File: src/rtl/mult32x32_arb_if.sv
// mult32x32_arb_if
//   Bundles the requester-side handshake and the shared-multiplier bus of
//   mult32x32_arb.
//   Requester side : req[1:0], a0/b0, a1/b1 in; gnt[1:0], done[1:0],
//                    result[63:0], err, arb_busy out.
//   Multiplier side: mult_start, mult_a, mult_b out; mult_busy,
//                    mult_product in.
//   slave  modport : the arbiter's view.
//   master modport : the environment's view (requesters plus multiplier).
interface mult32x32_arb_if;
  logic [1:0]  req;
  logic [31:0] a0;
  logic [31:0] b0;
  logic [31:0] a1;
  logic [31:0] b1;
  logic [1:0]  gnt;
  logic [1:0]  done;
  logic [63:0] result;
  logic        err;
  logic        arb_busy;
  logic        mult_start;
  logic [31:0] mult_a;
  logic [31:0] mult_b;
  logic        mult_busy;
  logic [63:0] mult_product;

  modport slave (
    input  req, a0, b0, a1, b1, mult_busy, mult_product,
    output gnt, done, result, err, arb_busy, mult_start, mult_a, mult_b
  );

  modport master (
    output req, a0, b0, a1, b1, mult_busy, mult_product,
    input  gnt, done, result, err, arb_busy, mult_start, mult_a, mult_b
  );
endinterface

File: src/rtl/mult32x32_arb.sv
// mult32x32_arb
//   Round-robin arbiter that lets two requesters share one external
//   32x32 multiplier. It latches the winner's operands, pulses mult_start,
//   follows mult_busy high and then low, and returns the product together
//   with a one-cycle done pulse. A saturating watchdog aborts a wait state
//   that lasts too long; the abort is reported through err.
//   Ports: clk (rising edge), reset (asynchronous, active high), and
//   bus (mult32x32_arb_if.slave). Every output is driven from a flop.
module mult32x32_arb #(
  parameter int WDOG_MAX = 15
) (
  input  logic                  clk,
  input  logic                  reset,
  mult32x32_arb_if.slave        bus
);

  localparam int CW = (WDOG_MAX < 1) ? 1 : $clog2(WDOG_MAX + 1);
  localparam logic [CW-1:0] WDOG_LIM = CW'(WDOG_MAX);

  typedef enum logic [2:0] {
    IDLE    = 3'd0,
    ISSUE   = 3'd1,
    WAIT_HI = 3'd2,
    WAIT_LO = 3'd3,
    RESP    = 3'd4
  } state_t;

  state_t      state_q, state_d;
  logic [1:0]  gnt_q, gnt_d;
  logic [1:0]  done_q, done_d;
  logic [63:0] result_q, result_d;
  logic        err_q, err_d;
  logic        mult_start_q, mult_start_d;
  logic [31:0] mult_a_q, mult_a_d;
  logic [31:0] mult_b_q, mult_b_d;
  logic [CW-1:0] cnt_q, cnt_d;
  logic        arb_busy_q, arb_busy_d;
  // last_q: 1 means port 1 was served last, so port 0 wins the next tie.
  logic        last_q, last_d;
  logic        win_s;
  logic [CW-1:0] cnt_inc_s;

  // Next-state, grant selection, operand latching and watchdog logic.
  always_comb begin
    state_d      = state_q;
    gnt_d        = gnt_q;
    done_d       = 2'b00;
    result_d     = result_q;
    err_d        = 1'b0;
    mult_start_d = 1'b0;
    mult_a_d     = mult_a_q;
    mult_b_d     = mult_b_q;
    cnt_d        = cnt_q;
    last_d       = last_q;
    // Port 1 wins when it is alone, or on a tie when port 0 was served last.
    win_s        = bus.req[1] & (~bus.req[0] | ~last_q);
    // Saturating increment: the counter never wraps past WDOG_MAX.
    if (cnt_q == WDOG_LIM) begin
      cnt_inc_s = cnt_q;
    end else begin
      cnt_inc_s = cnt_q + CW'(1);
    end

    case (state_q)
      IDLE: begin
        if (bus.req != 2'b00) begin
          gnt_d        = win_s ? 2'b10 : 2'b01;
          last_d       = win_s;
          mult_a_d     = win_s ? bus.a1 : bus.a0;
          mult_b_d     = win_s ? bus.b1 : bus.b0;
          mult_start_d = 1'b1;
          state_d      = ISSUE;
        end else begin
          state_d = IDLE;
        end
      end
      ISSUE: begin
        cnt_d   = {CW{1'b0}};
        state_d = WAIT_HI;
      end
      WAIT_HI: begin
        if (bus.mult_busy) begin
          cnt_d   = {CW{1'b0}};
          state_d = WAIT_LO;
        end else begin
          cnt_d = cnt_inc_s;
          if (cnt_inc_s == WDOG_LIM) begin
            err_d   = 1'b1;
            done_d  = gnt_q;
            state_d = RESP;
          end else begin
            state_d = WAIT_HI;
          end
        end
      end
      WAIT_LO: begin
        if (!bus.mult_busy) begin
          result_d = bus.mult_product;
          err_d    = 1'b0;
          done_d   = gnt_q;
          state_d  = RESP;
        end else begin
          cnt_d = cnt_inc_s;
          if (cnt_inc_s == WDOG_LIM) begin
            err_d   = 1'b1;
            done_d  = gnt_q;
            state_d = RESP;
          end else begin
            state_d = WAIT_LO;
          end
        end
      end
      RESP: begin
        gnt_d   = 2'b00;
        state_d = IDLE;
      end
      default: begin
        gnt_d   = 2'b00;
        state_d = IDLE;
      end
    endcase

    arb_busy_d = (state_d != IDLE);
  end

  // State and output registers; reset abandons any operation in flight.
  always_ff @(posedge clk or posedge reset) begin
    if (reset) begin
      state_q      <= IDLE;
      gnt_q        <= 2'b00;
      done_q       <= 2'b00;
      result_q     <= 64'd0;
      err_q        <= 1'b0;
      mult_start_q <= 1'b0;
      mult_a_q     <= 32'd0;
      mult_b_q     <= 32'd0;
      cnt_q        <= {CW{1'b0}};
      arb_busy_q   <= 1'b0;
      last_q       <= 1'b1;
    end else begin
      state_q      <= state_d;
      gnt_q        <= gnt_d;
      done_q       <= done_d;
      result_q     <= result_d;
      err_q        <= err_d;
      mult_start_q <= mult_start_d;
      mult_a_q     <= mult_a_d;
      mult_b_q     <= mult_b_d;
      cnt_q        <= cnt_d;
      arb_busy_q   <= arb_busy_d;
      last_q       <= last_d;
    end
  end

  assign bus.gnt        = gnt_q;
  assign bus.done       = done_q;
  assign bus.result     = result_q;
  assign bus.err        = err_q;
  assign bus.arb_busy   = arb_busy_q;
  assign bus.mult_start = mult_start_q;
  assign bus.mult_a     = mult_a_q;
  assign bus.mult_b     = mult_b_q;

endmodule

File: src/flat_wrapper.sv
// flat-port wrapper written by rule: the top's interface ports become plain ports
module mult32x32_arb_flat 
#(
  parameter int WDOG_MAX = 15
)
  (clk, reset, bus_req, bus_a0, bus_b0, bus_a1, bus_b1, bus_mult_busy, bus_mult_product, bus_gnt, bus_done, bus_result, bus_err, bus_arb_busy, bus_mult_start, bus_mult_a, bus_mult_b);
  mult32x32_arb_if bus_i ();
  input  logic clk;
  input  logic reset;
  input wire logic [$bits(bus_i.req)-1:0] bus_req;
  input wire logic [$bits(bus_i.a0)-1:0] bus_a0;
  input wire logic [$bits(bus_i.b0)-1:0] bus_b0;
  input wire logic [$bits(bus_i.a1)-1:0] bus_a1;
  input wire logic [$bits(bus_i.b1)-1:0] bus_b1;
  input wire logic [$bits(bus_i.mult_busy)-1:0] bus_mult_busy;
  input wire logic [$bits(bus_i.mult_product)-1:0] bus_mult_product;
  output wire logic [$bits(bus_i.gnt)-1:0] bus_gnt;
  output wire logic [$bits(bus_i.done)-1:0] bus_done;
  output wire logic [$bits(bus_i.result)-1:0] bus_result;
  output wire logic [$bits(bus_i.err)-1:0] bus_err;
  output wire logic [$bits(bus_i.arb_busy)-1:0] bus_arb_busy;
  output wire logic [$bits(bus_i.mult_start)-1:0] bus_mult_start;
  output wire logic [$bits(bus_i.mult_a)-1:0] bus_mult_a;
  output wire logic [$bits(bus_i.mult_b)-1:0] bus_mult_b;
  assign bus_i.req = bus_req;
  assign bus_i.a0 = bus_a0;
  assign bus_i.b0 = bus_b0;
  assign bus_i.a1 = bus_a1;
  assign bus_i.b1 = bus_b1;
  assign bus_i.mult_busy = bus_mult_busy;
  assign bus_i.mult_product = bus_mult_product;
  assign bus_gnt = bus_i.gnt;
  assign bus_done = bus_i.done;
  assign bus_result = bus_i.result;
  assign bus_err = bus_i.err;
  assign bus_arb_busy = bus_i.arb_busy;
  assign bus_mult_start = bus_i.mult_start;
  assign bus_mult_a = bus_i.mult_a;
  assign bus_mult_b = bus_i.mult_b;
  mult32x32_arb #(.WDOG_MAX(WDOG_MAX)) u_core (.clk(clk), .reset(reset), .bus(bus_i));
endmodule
File: config.mk
export PLATFORM = ihp-sg13g2
export DESIGN_NAME = mult32x32_arb_flat
export DESIGN_NICKNAME = d
export VERILOG_FILES = /design/src/rtl/mult32x32_arb_if.sv /design/src/rtl/mult32x32_arb.sv /design/src/flat_wrapper.sv
export SDC_FILE = /design/constraint.sdc
export NUM_CORES = 1
export LEC_CHECK = 0
export ABC_AREA = 1
export BUFFER_PORTS_ARGS = -buffer_cell sg13g2_buf_4
export CORE_MARGIN = 20
export CORE_UTILIZATION = 40
export CTS_CLUSTER_SIZE = 5
export DETAILED_ROUTE_END_ITERATION = 12
export PLACE_DENSITY = 0.72
export SKIP_LAST_GASP = 1
export SYNTH_ARGS = -nofsm -noshare
export SYNTH_HDL_FRONTEND = slang
export SYNTH_SLANG_ARGS = --single-unit
File: constraint.sdc
create_clock -name clk -period 2.7 [get_ports clk]
set_clock_uncertainty 0.15 [all_clocks]
set_input_delay 0.135 -clock clk [delete_from_list [all_inputs] [get_ports clk]]
set_output_delay 0.135 -clock clk [all_outputs]
set_load 0.1 [all_outputs]
-- Word-level counts from Yosys, hierarchy flattened
Cells that the tools add are included.
- flip-flop bits (word level): 143
- input bits: 197
- logic and storage cells: 59
- eq/ne operators: 7
- bitwise logic cells: 6
- reductions and logical operators: 9
- mux-type cells: 25
- $add $sub $neg: 1
- operators by type and width (kind ; count):
    two-way mux 32 bit ; 2
    two-way mux 3 bit ; 4
    two-way mux 4 bit ; 3
    one-hot mux 3 bit (4 select lines) ; 1
    one-hot mux 4 bit (3 select lines) ; 1
    two-way mux 2 bit ; 5
    equality test 4 bit (second input constant) ; 2
    one-hot mux 2 bit (2 select lines) ; 2
    AND reduction 2 bit ; 4
    equality test 3 x 2 -> 1 bit (second input constant) ; 2
    two-way mux 1 bit ; 6
    nonzero test 3 bit ; 2
    adder 4 x 1 -> 4 bit (second input constant) ; 1
    NOT 1 bit ; 4
    equality test 3 x 1 -> 1 bit (second input constant) ; 1
    zero test 3 bit ; 1
    OR reduction 3 bit ; 1
    != test 2 x 1 -> 1 bit (second input constant) ; 1
    != test 2 bit (second input constant) ; 1
    one-hot mux 1 bit (2 select lines) ; 1
    nonzero test 2 bit ; 1
    AND 1 bit ; 1
    OR 1 bit ; 1

-- Logic depth before layout (Yosys ltp)
Gate-level depths: netlist (run 1).
- word-level depth: 7
- gate-level depth with buffers: 9
- depth with buffers taken out: 6

-- Worst setup path before layout (run 1)
No wires, ideal clock.
- kind: register to register
- from: register u_core.state_q[2]
- to: register u_core.result_q[12], in the netlist u_core.bus.result[12]
- setup time: 0.126 ns
- arrival time: 0.849 ns
- cell stages (with the launch flop): 7
- path slack: 1.575 ns
- path buffers: 2
- period minus slack after synthesis: 1.125 ns
- cell sequence: dfrbpq_1 inv_8 nand3_1 nor2_2 buf_16 buf_16 mux2_1
- longest elaborated chain between the ends: 2
- ends and longest elaborated chain (item ; line ; RTL):
    start: declaration ; mult32x32_arb.sv:28 ; state_t state_q, state_d;
    start signal: assignment ; mult32x32_arb.sv:141 ; state_q <= state_d;
    equality test 3 x 2 -> 1 bit ; mult32x32_arb.sv:64 ; case (state_q)
    AND reduction 2 bit (no line) ; n/a ;
    end signal: assignment ; mult32x32_arb.sv:144 ; result_q <= result_d;
    end: declaration ; mult32x32_arb.sv:31 ; logic [63:0] result_q, result_d;
No other way between the ends.
A chain may end at the register's enable or synchronous reset.

-- Worst setup path in the final report (run 1)
- from: register u_core.state_q[0]
- to: register u_core.mult_b_q[31], in the netlist u_core.bus.mult_b[31]
- longest elaborated chain between the ends: 2
- ends and longest elaborated chain (item ; line ; RTL):
    zero test 3 bit ; mult32x32_arb.sv:64 ;
    AND reduction 2 bit (no line) ; n/a ;
    end signal: assignment ; mult32x32_arb.sv:148 ; mult_b_q <= mult_b_d;
    end: declaration ; mult32x32_arb.sv:35 ; logic [31:0] mult_b_q, mult_b_d;
No other way between the ends.

==> results.md, run 1 <==
* Slew @ Worst Pin at around 0.26 ns
* Detailed placement HPWL at approximately 26 mm
* Final Cycle Share at about 78%
* CTS tree: done
* Area of the mapped netlist at ~12000 sq um
* Wirelength, routed at 37.6 mm
* Die Span Y at about 210 um
* Buf/Inv on CP at 5
* Leakage at around 0.76 uW
* Min-delay worst type: register to register
* CTS-repair resized insts at 0
* Layout Area Growth over Synthesis at 77.9%
* Sink Count at between 100 and 150
* Reg clk slew, reported paths at roughly 0.03 ns
* Die W at about 210 um
* Slew Viols, Final at 0
* Slew HR at between 80% and 90%
* CP dominant cell by count: buf_1
* Gate Count Post-Synth at approximately 630
* Final hold vios at 0
* # Taps at 0
* IO Port Bufs at ~330
* Pre-Repair DR Iteration Count at 4
* Core ar. at 29600 sq um
* Max-fanout violation count at 1
* DRC errors left at 0
* Setup TNS at 0 ns
* Avg WL per Cell at between 20 and 30 um
* # diodes at 0
* Layout cell share with drive strength beyond 1 at a little under a third
* Max cap viols at 0
* Setup crit end kind: register
* Sequential element share of the synthesized area at about 58%
* Crit path largest cell delay at ~0.43 ns
* DIE AREA at around 46000 sq um
* WHS at about 0.14 ns
* Starting Density at between 40% and 50%
* Nets at between 1k and 1.5k
* Clk buf depth at 3
* Slowest stage cell on the critical path: dlygate4sd3_1
* Final setup viols at 0
* Number of global-route vias before repair at about 7.2k
* ANT nets after route at 0
* Later-pin clock latency in the skew report at between 0.3 and 0.4 ns
* Worst Path Arrival at ~2.2 ns
* Crit path cell chain: nor2_2 -> o21ai_1 -> nor2_2 -> buf_1 -> buf_1 -> buf_1 -> buf_1 -> nand3_1 -> dlygate4sd3_1 -> nand2_1
* Net Count, Synth at 828
* Warnings, synthesis at 1
* CP max FO at 8
* Num rows at 45
* # Post-CTS Setup Buffers at 0
* RSZ-0062 raised after global routing: false
* Filler cells at approximately 1.2k
* DRT iter0 DRCs at around 290
* Vias at roughly 6.6k
* # H-tree levels at 5
* Via density at roughly 5.3
* Initial antenna violation count at 0
* Number of top-level pins at ~330
* #FFs+latches synth at approximately 140
* Distinct cells, synth at 22
* Hold Buf Count CTS at between 150 and 200
* Global-route wire length before repair at 55.2 mm
* Fin crit period at 2.10 ns
* Grt ovf at 0
* CTS Root Cell: buf_8
* Pin count of the biggest net entering global routing at 17
* CP required at 2.80 ns
* CP top delay family: buffers and inverters
* WS Path Type: register to register
* Peak supply drop at roughly 11 mV
* Pwr dens at around 640 nW/um^2
* Routability congestion estimate at approximately 0.60
* Highest clock rate at ~480 MHz
* All-layer global routing usage at between 10 and 15%
* Status: finished, violations left
* Failing checks: fanout limit
* Total CTS buffers at 49
* Startpoint Class: register
* Mean area per synthesized cell at just under 20 sq um
## layout make-up
| cell class | instances | area (sq um) | area share, % |
|---|---|---|---|
| repair buffers | 602 | 8580 | 39.8 |
| flip-flops and latches | 143 | 7010 | 32.5 |
| multi-input cells | 438 | 4310 | 20.0 |
| clock buffers | 49 | 1500 | 6.97 |
| inverters | 13 | 92.5 | 0.429 |
| clock inverters | 15 | 81.6 | 0.379 |
## path summary, 6_finish.rpt
| kind | startpoint | to | slack (ns) | cells past startpoint |
|---|---|---|---|---|
| max | u_core.state_q[0] | u_core.bus.mult_b[31] | 0.60 | 10 |
| min reg2reg | u_core.bus.mult_b[4] | u_core.bus.mult_b[4] | 0.14 | 2 |
| min | u_core.bus.mult_b[4] | u_core.bus.mult_b[4] | 0.14 | 2 |
| max in group asynchronous | reset | u_core.bus.mult_b[20] | 1.34 | 6 |
| max reg2reg | u_core.state_q[0] | u_core.bus.mult_b[31] | 0.60 | 10 |
| min in group asynchronous | reset | u_core.bus.result[9] | 0.27 | 3 |
## power breakdown
part	switching [uW]	internal (uW)	total, uW
Sequential	389	4280	4670
Combinational	4440	2120	6570
Clock	764	1770	2540
Total	5600	8180	13800
## stage by stage
step	cell area [sq um]	util, %	total power, uW	instances	setup WS, ns
2_1_floorplan	12100	-	9160	631	0.961
3_3_place_gp	16700	56.6	10700	997	1.12
3_5_place_dp	16700	56.6	10800	997	1.04
4_1_cts	21600	73.0	13800	1260	0.687
5_1_grt	21600	73.0	14300	1260	0.451
6_report	21600	73.0	13800	1260	0.605
## sequential cells by signal (all words and copies together), names as in the netlist
| name | count |
|---|---|
| u_core.bus.done | 2 |
| u_core.bus.mult_start | 1 |
| u_core.bus.arb_busy | 1 |
| u_core.bus.gnt | 2 |
| u_core.bus.result | 64 |
| u_core.bus.err | 1 |
| u_core.cnt_q | 4 |
| u_core.last_q | 1 |
| u_core.bus.mult_a | 32 |
| u_core.state_q | 3 |
| u_core.bus.mult_b | 32 |
## synth_stat cells (all sizes together)
library cell  count  area, sq um
nand2           147         1070
dfrbpq          143         7010
nand2b          130         1180
nand3            72          653
mux2             64         1170
buf              37          722
inv              13         90.7
o21ai            10         90.7
nor2              8         72.6
a21oi             4         41.7
nor2b             2         18.1
nor3              1         9.07
## cell usage in the layout, fill, tap and decap left out, types with 10 or more instances in the layout
cell type | Yosys | final
buf_1 | 3 | 72
buf_16 | 6 | 16
buf_4 | 0 | 331
buf_8 | 12 | 33
dfrbpq_1 | 143 | 143
dlygate4sd3_1 | 0 | 199
inv_1 | 10 | 24
mux2_1 | 60 | 60
nand2_1 | 147 | 147
nand2b_1 | 129 | 129
nand3_1 | 72 | 72
o21ai_1 | 10 | 10
## cell families after synthesis
group	Yosys count	share of synthesized area, %
AND/OR/NAND/NOR	360	24.8
flip-flops	143	57.8
multiplexers	64	9.64
buffers and inverters	50	6.70
AO/OA/AOI/OAI	14	1.09
## metal layers
metal   vias up  wire (um)  global-route usage [%]
Metal1     3405          -                       -
Metal2     3080      20800                    28.8
Metal3      136      15500                    15.7
Metal4        0       1240                   0.507
Metal5        -          0                       0
## worst min-delay path, cell delays in order (launching register included)
cell and delay, ns:
dfrbpq_1 0.17, nand2_1 0.04, nand2_1 0.04
Note: power is estimated with default switching activity, not from simulation.
==> inputs of run 2 (changes only) <==
==> constraint.sdc (replaced) <==
create_clock -name clk -period 1.7 [get_ports clk]
set_clock_uncertainty 0.15 [all_clocks]
set_input_delay 0.085 -clock clk [delete_from_list [all_inputs] [get_ports clk]]
set_output_delay 0.085 -clock clk [all_outputs]
set_load 0.1 [all_outputs]
==> run 2 against run 1 <==
  * The flow still finishes with violations (fanout limit)
  * First-iteration DRC count is 1.4% lower
  * Critical endpoint is now u_core.bus.mult_a[7]
  * Cell count grew 1.0%
  * Worst hold slack lost 0.010 ns
==> results.md, run 2 (synthesis gave the netlist of run 1 again) <==
* Status: finished, violations left
* Failing checks: fanout limit
* Buf/Inv on CP at 6
* Peak supply drop at around 14 mV
* Startpoint Class: input port
* Initial antenna violation count at 0
* Grt ovf at 0
* Core Util, Final at roughly three quarters
* Num rows at 45
* Reg2reg setup slack at approximately 0.050 ns
* Hold depth at 2
* WS Path Type: input port to register
* Final Non-Filler Cells at 1273
* Starting Density at between 40% and 50%
* Die Span Y at between 200 and 250 um
* Crit path cell chain: dlygate4sd3_1 -> buf_4 -> inv_1 -> a21oi_2 -> buf_1 -> nand2b_1 -> dlygate4sd3_1 -> nand3_1 -> dlygate4sd3_1 -> nand2_1
* Min-Delay Startpoint: u_core.bus.gnt[1]
* Later-pin clock latency in the skew report at around 0.36 ns
* Layout Area Growth over Synthesis at 79.4%
* Metal2 wire length at ~22 mm
* Metal4 wire len at roughly 1.2 mm
* CTS Root Cell: buf_8
* WHS at between 0.1 and 0.15 ns
* Sequential share of power at between 30% and 40%
* Clock power share at 18.4%
* Pre-Repair DR Iteration Count at 4
* Reg clk slew, reported paths at ~0.03 ns
* Worst path depth at 10
* # diodes at 0
* Crit path largest cell delay at 0.38 ns
* Total CTS buffers at 49
* Switching part of the total at about 41%
* Combinational power share at a little under half
* Power Internal at about 13000 uW
* Worst Path Arrival at 1.77 ns
* # Taps at 0
* Global-route wire length before repair at ~56 mm
* Hold endpoint: u_core.bus.done[1]
* Via density at between 5 and 6
* Final setup viols at 0
* Max FFs per register at between 60 and 70
* Sink Count at approximately 140
* # H-tree levels at 5
* Slew @ Worst Pin at between 0.2 and 0.3 ns
* Commonest cells after routing, fill and taps aside: buf_4, dlygate4sd3_1, nand2_1
* Final Cycle Share at a little under 100%
* All-layer global routing usage at between 10% and 20%
* ANT nets after route at 0
* Routability congestion estimate at approximately 0.6
* Core ar. at 29600 sq um
* CTS tree: done
* Reg-to-reg endpoint: u_core.bus.mult_a[7]
* Filler cells at between 1k and 1.5k
* Fin crit period at about 1.7 ns
* Number of global-route vias before repair at ~7.3k
* RSZ-0062 raised after global routing: true
* Setup crit end kind: register
* Number of top-level pins at between 300 and 400
* Vias at ~6.6k
* DRT iter0 DRCs at between 200 and 300
* DRC errors left at 0
* Register-to-Register Path Depth at 8
* Commonest non-fill, non-tap cell in the layout: buf_4
* Clk buf depth at 3
* CP max FO at 5
* Slew HR at 89.6%
* Slew Viols, Final at 0
* Die W at roughly 210 um
* Final hold vios at 0
* Slowest stage cell on the critical path: dlygate4sd3_1
* Min-delay worst type: register to register
* Placement Cell Area at 16800 sq um
* Pwr dens at between 1000 and 1500 nW/um^2
* CP dominant cell by count: dlygate4sd3_1
* DIE AREA at approximately 46000 sq um
* Layout cell share with drive strength beyond 1 at between 30% and 40%
* Max cap viols at 0
* Switching power at just under 9000 uW
* Highest clock rate at around 600 MHz
* Design Area, Final at 21700 sq um
* Metal3 WL at 15.5 mm
* Pin count of the biggest net entering global routing at 17
* R2r startpoint: u_core.last_q
* CP top delay family: buffers and inverters
* Placed insts at between 1k and 1.5k
* Leakage at between 0.7 and 0.8 uW
* Nets at ~1.5k
* Detailed placement HPWL at ~27 mm
* CP required at approximately 1.8 ns
* Wirelength, routed at just under 40 mm
* Max-fanout violation count at 1
* IO Port Bufs at 331
* Avg WL per Cell at about 30 um
[run 2: tightest hold or removal path, stage by stage, from the launching register on]
cell      delay (ns)
dfrbpq_1        0.18
inv_1           0.05
a21oi_1         0.03
[run 2: worst max path at each step]
stage                             to  slack, ns               from
4_1_cts        u_core.bus.mult_b[12]       0.01      u_core.last_q
5_1_grt         u_core.bus.mult_a[7]      -0.02      u_core.last_q
3_5_place_dp    u_core.bus.result[4]       0.29  u_core.state_q[2]
2_1_floorplan    u_core.bus.arb_busy       0.01              reset
6_report        u_core.bus.mult_a[7]       0.04         bus_req[1]
3_3_place_gp    u_core.bus.result[1]       0.34  u_core.state_q[2]
[run 2: power by group through the flow]
stage          combinational (uW)  sequential (uW)  clock [uW]
6_report                    10500             7440        4040
5_1_grt                     10900             7570        4240
4_1_cts                     10400             7410        4060
3_5_place_dp                 9750             7420           0
3_3_place_gp                 9690             7410           0
2_1_floorplan                2080            12500           0
[run 2: stage by stage]
step	power [uW]	TNS [ns]	setup WS [ns]
global placement	17100	0	0.337
finish	22000	0	0.0352
floorplan	14500	0	0.0113
global route	22700	-0.0230	-0.0230
detailed placement	17200	0	0.288
CTS	21900	0	0.0136
[run 2: per-layer routing]
layer   vias to the layer above  track usage (%)  part of all wire, %
Metal5                        -                0                0.031
Metal4                        2            0.965                  3.2
Metal2                     3062             29.4                   57
Metal3                      141             15.6                   40
Metal1                     3432                -                    -
[run 2: what timing repair did]
action                     in CTS  in global routing
hold endpoints to repair      143                  0
setup buffers                   0                  3
resized for setup               0                 16
hold buffers                  200                  0
setup endpoints to repair       0                 34
[run 2: final cells by class]
| class | instances | area [sq um] | share of cell area (%) |
|---|---|---|---|
| clock buffers | 49 | 1500 | 6.92 |
| clock inverters | 15 | 81.6 | 0.375 |
| inverters | 13 | 92.5 | 0.425 |
| multi-input cells | 438 | 4310 | 19.8 |
| flip-flops and latches | 143 | 7010 | 32.2 |
| repair buffers | 615 | 8760 | 40.3 |
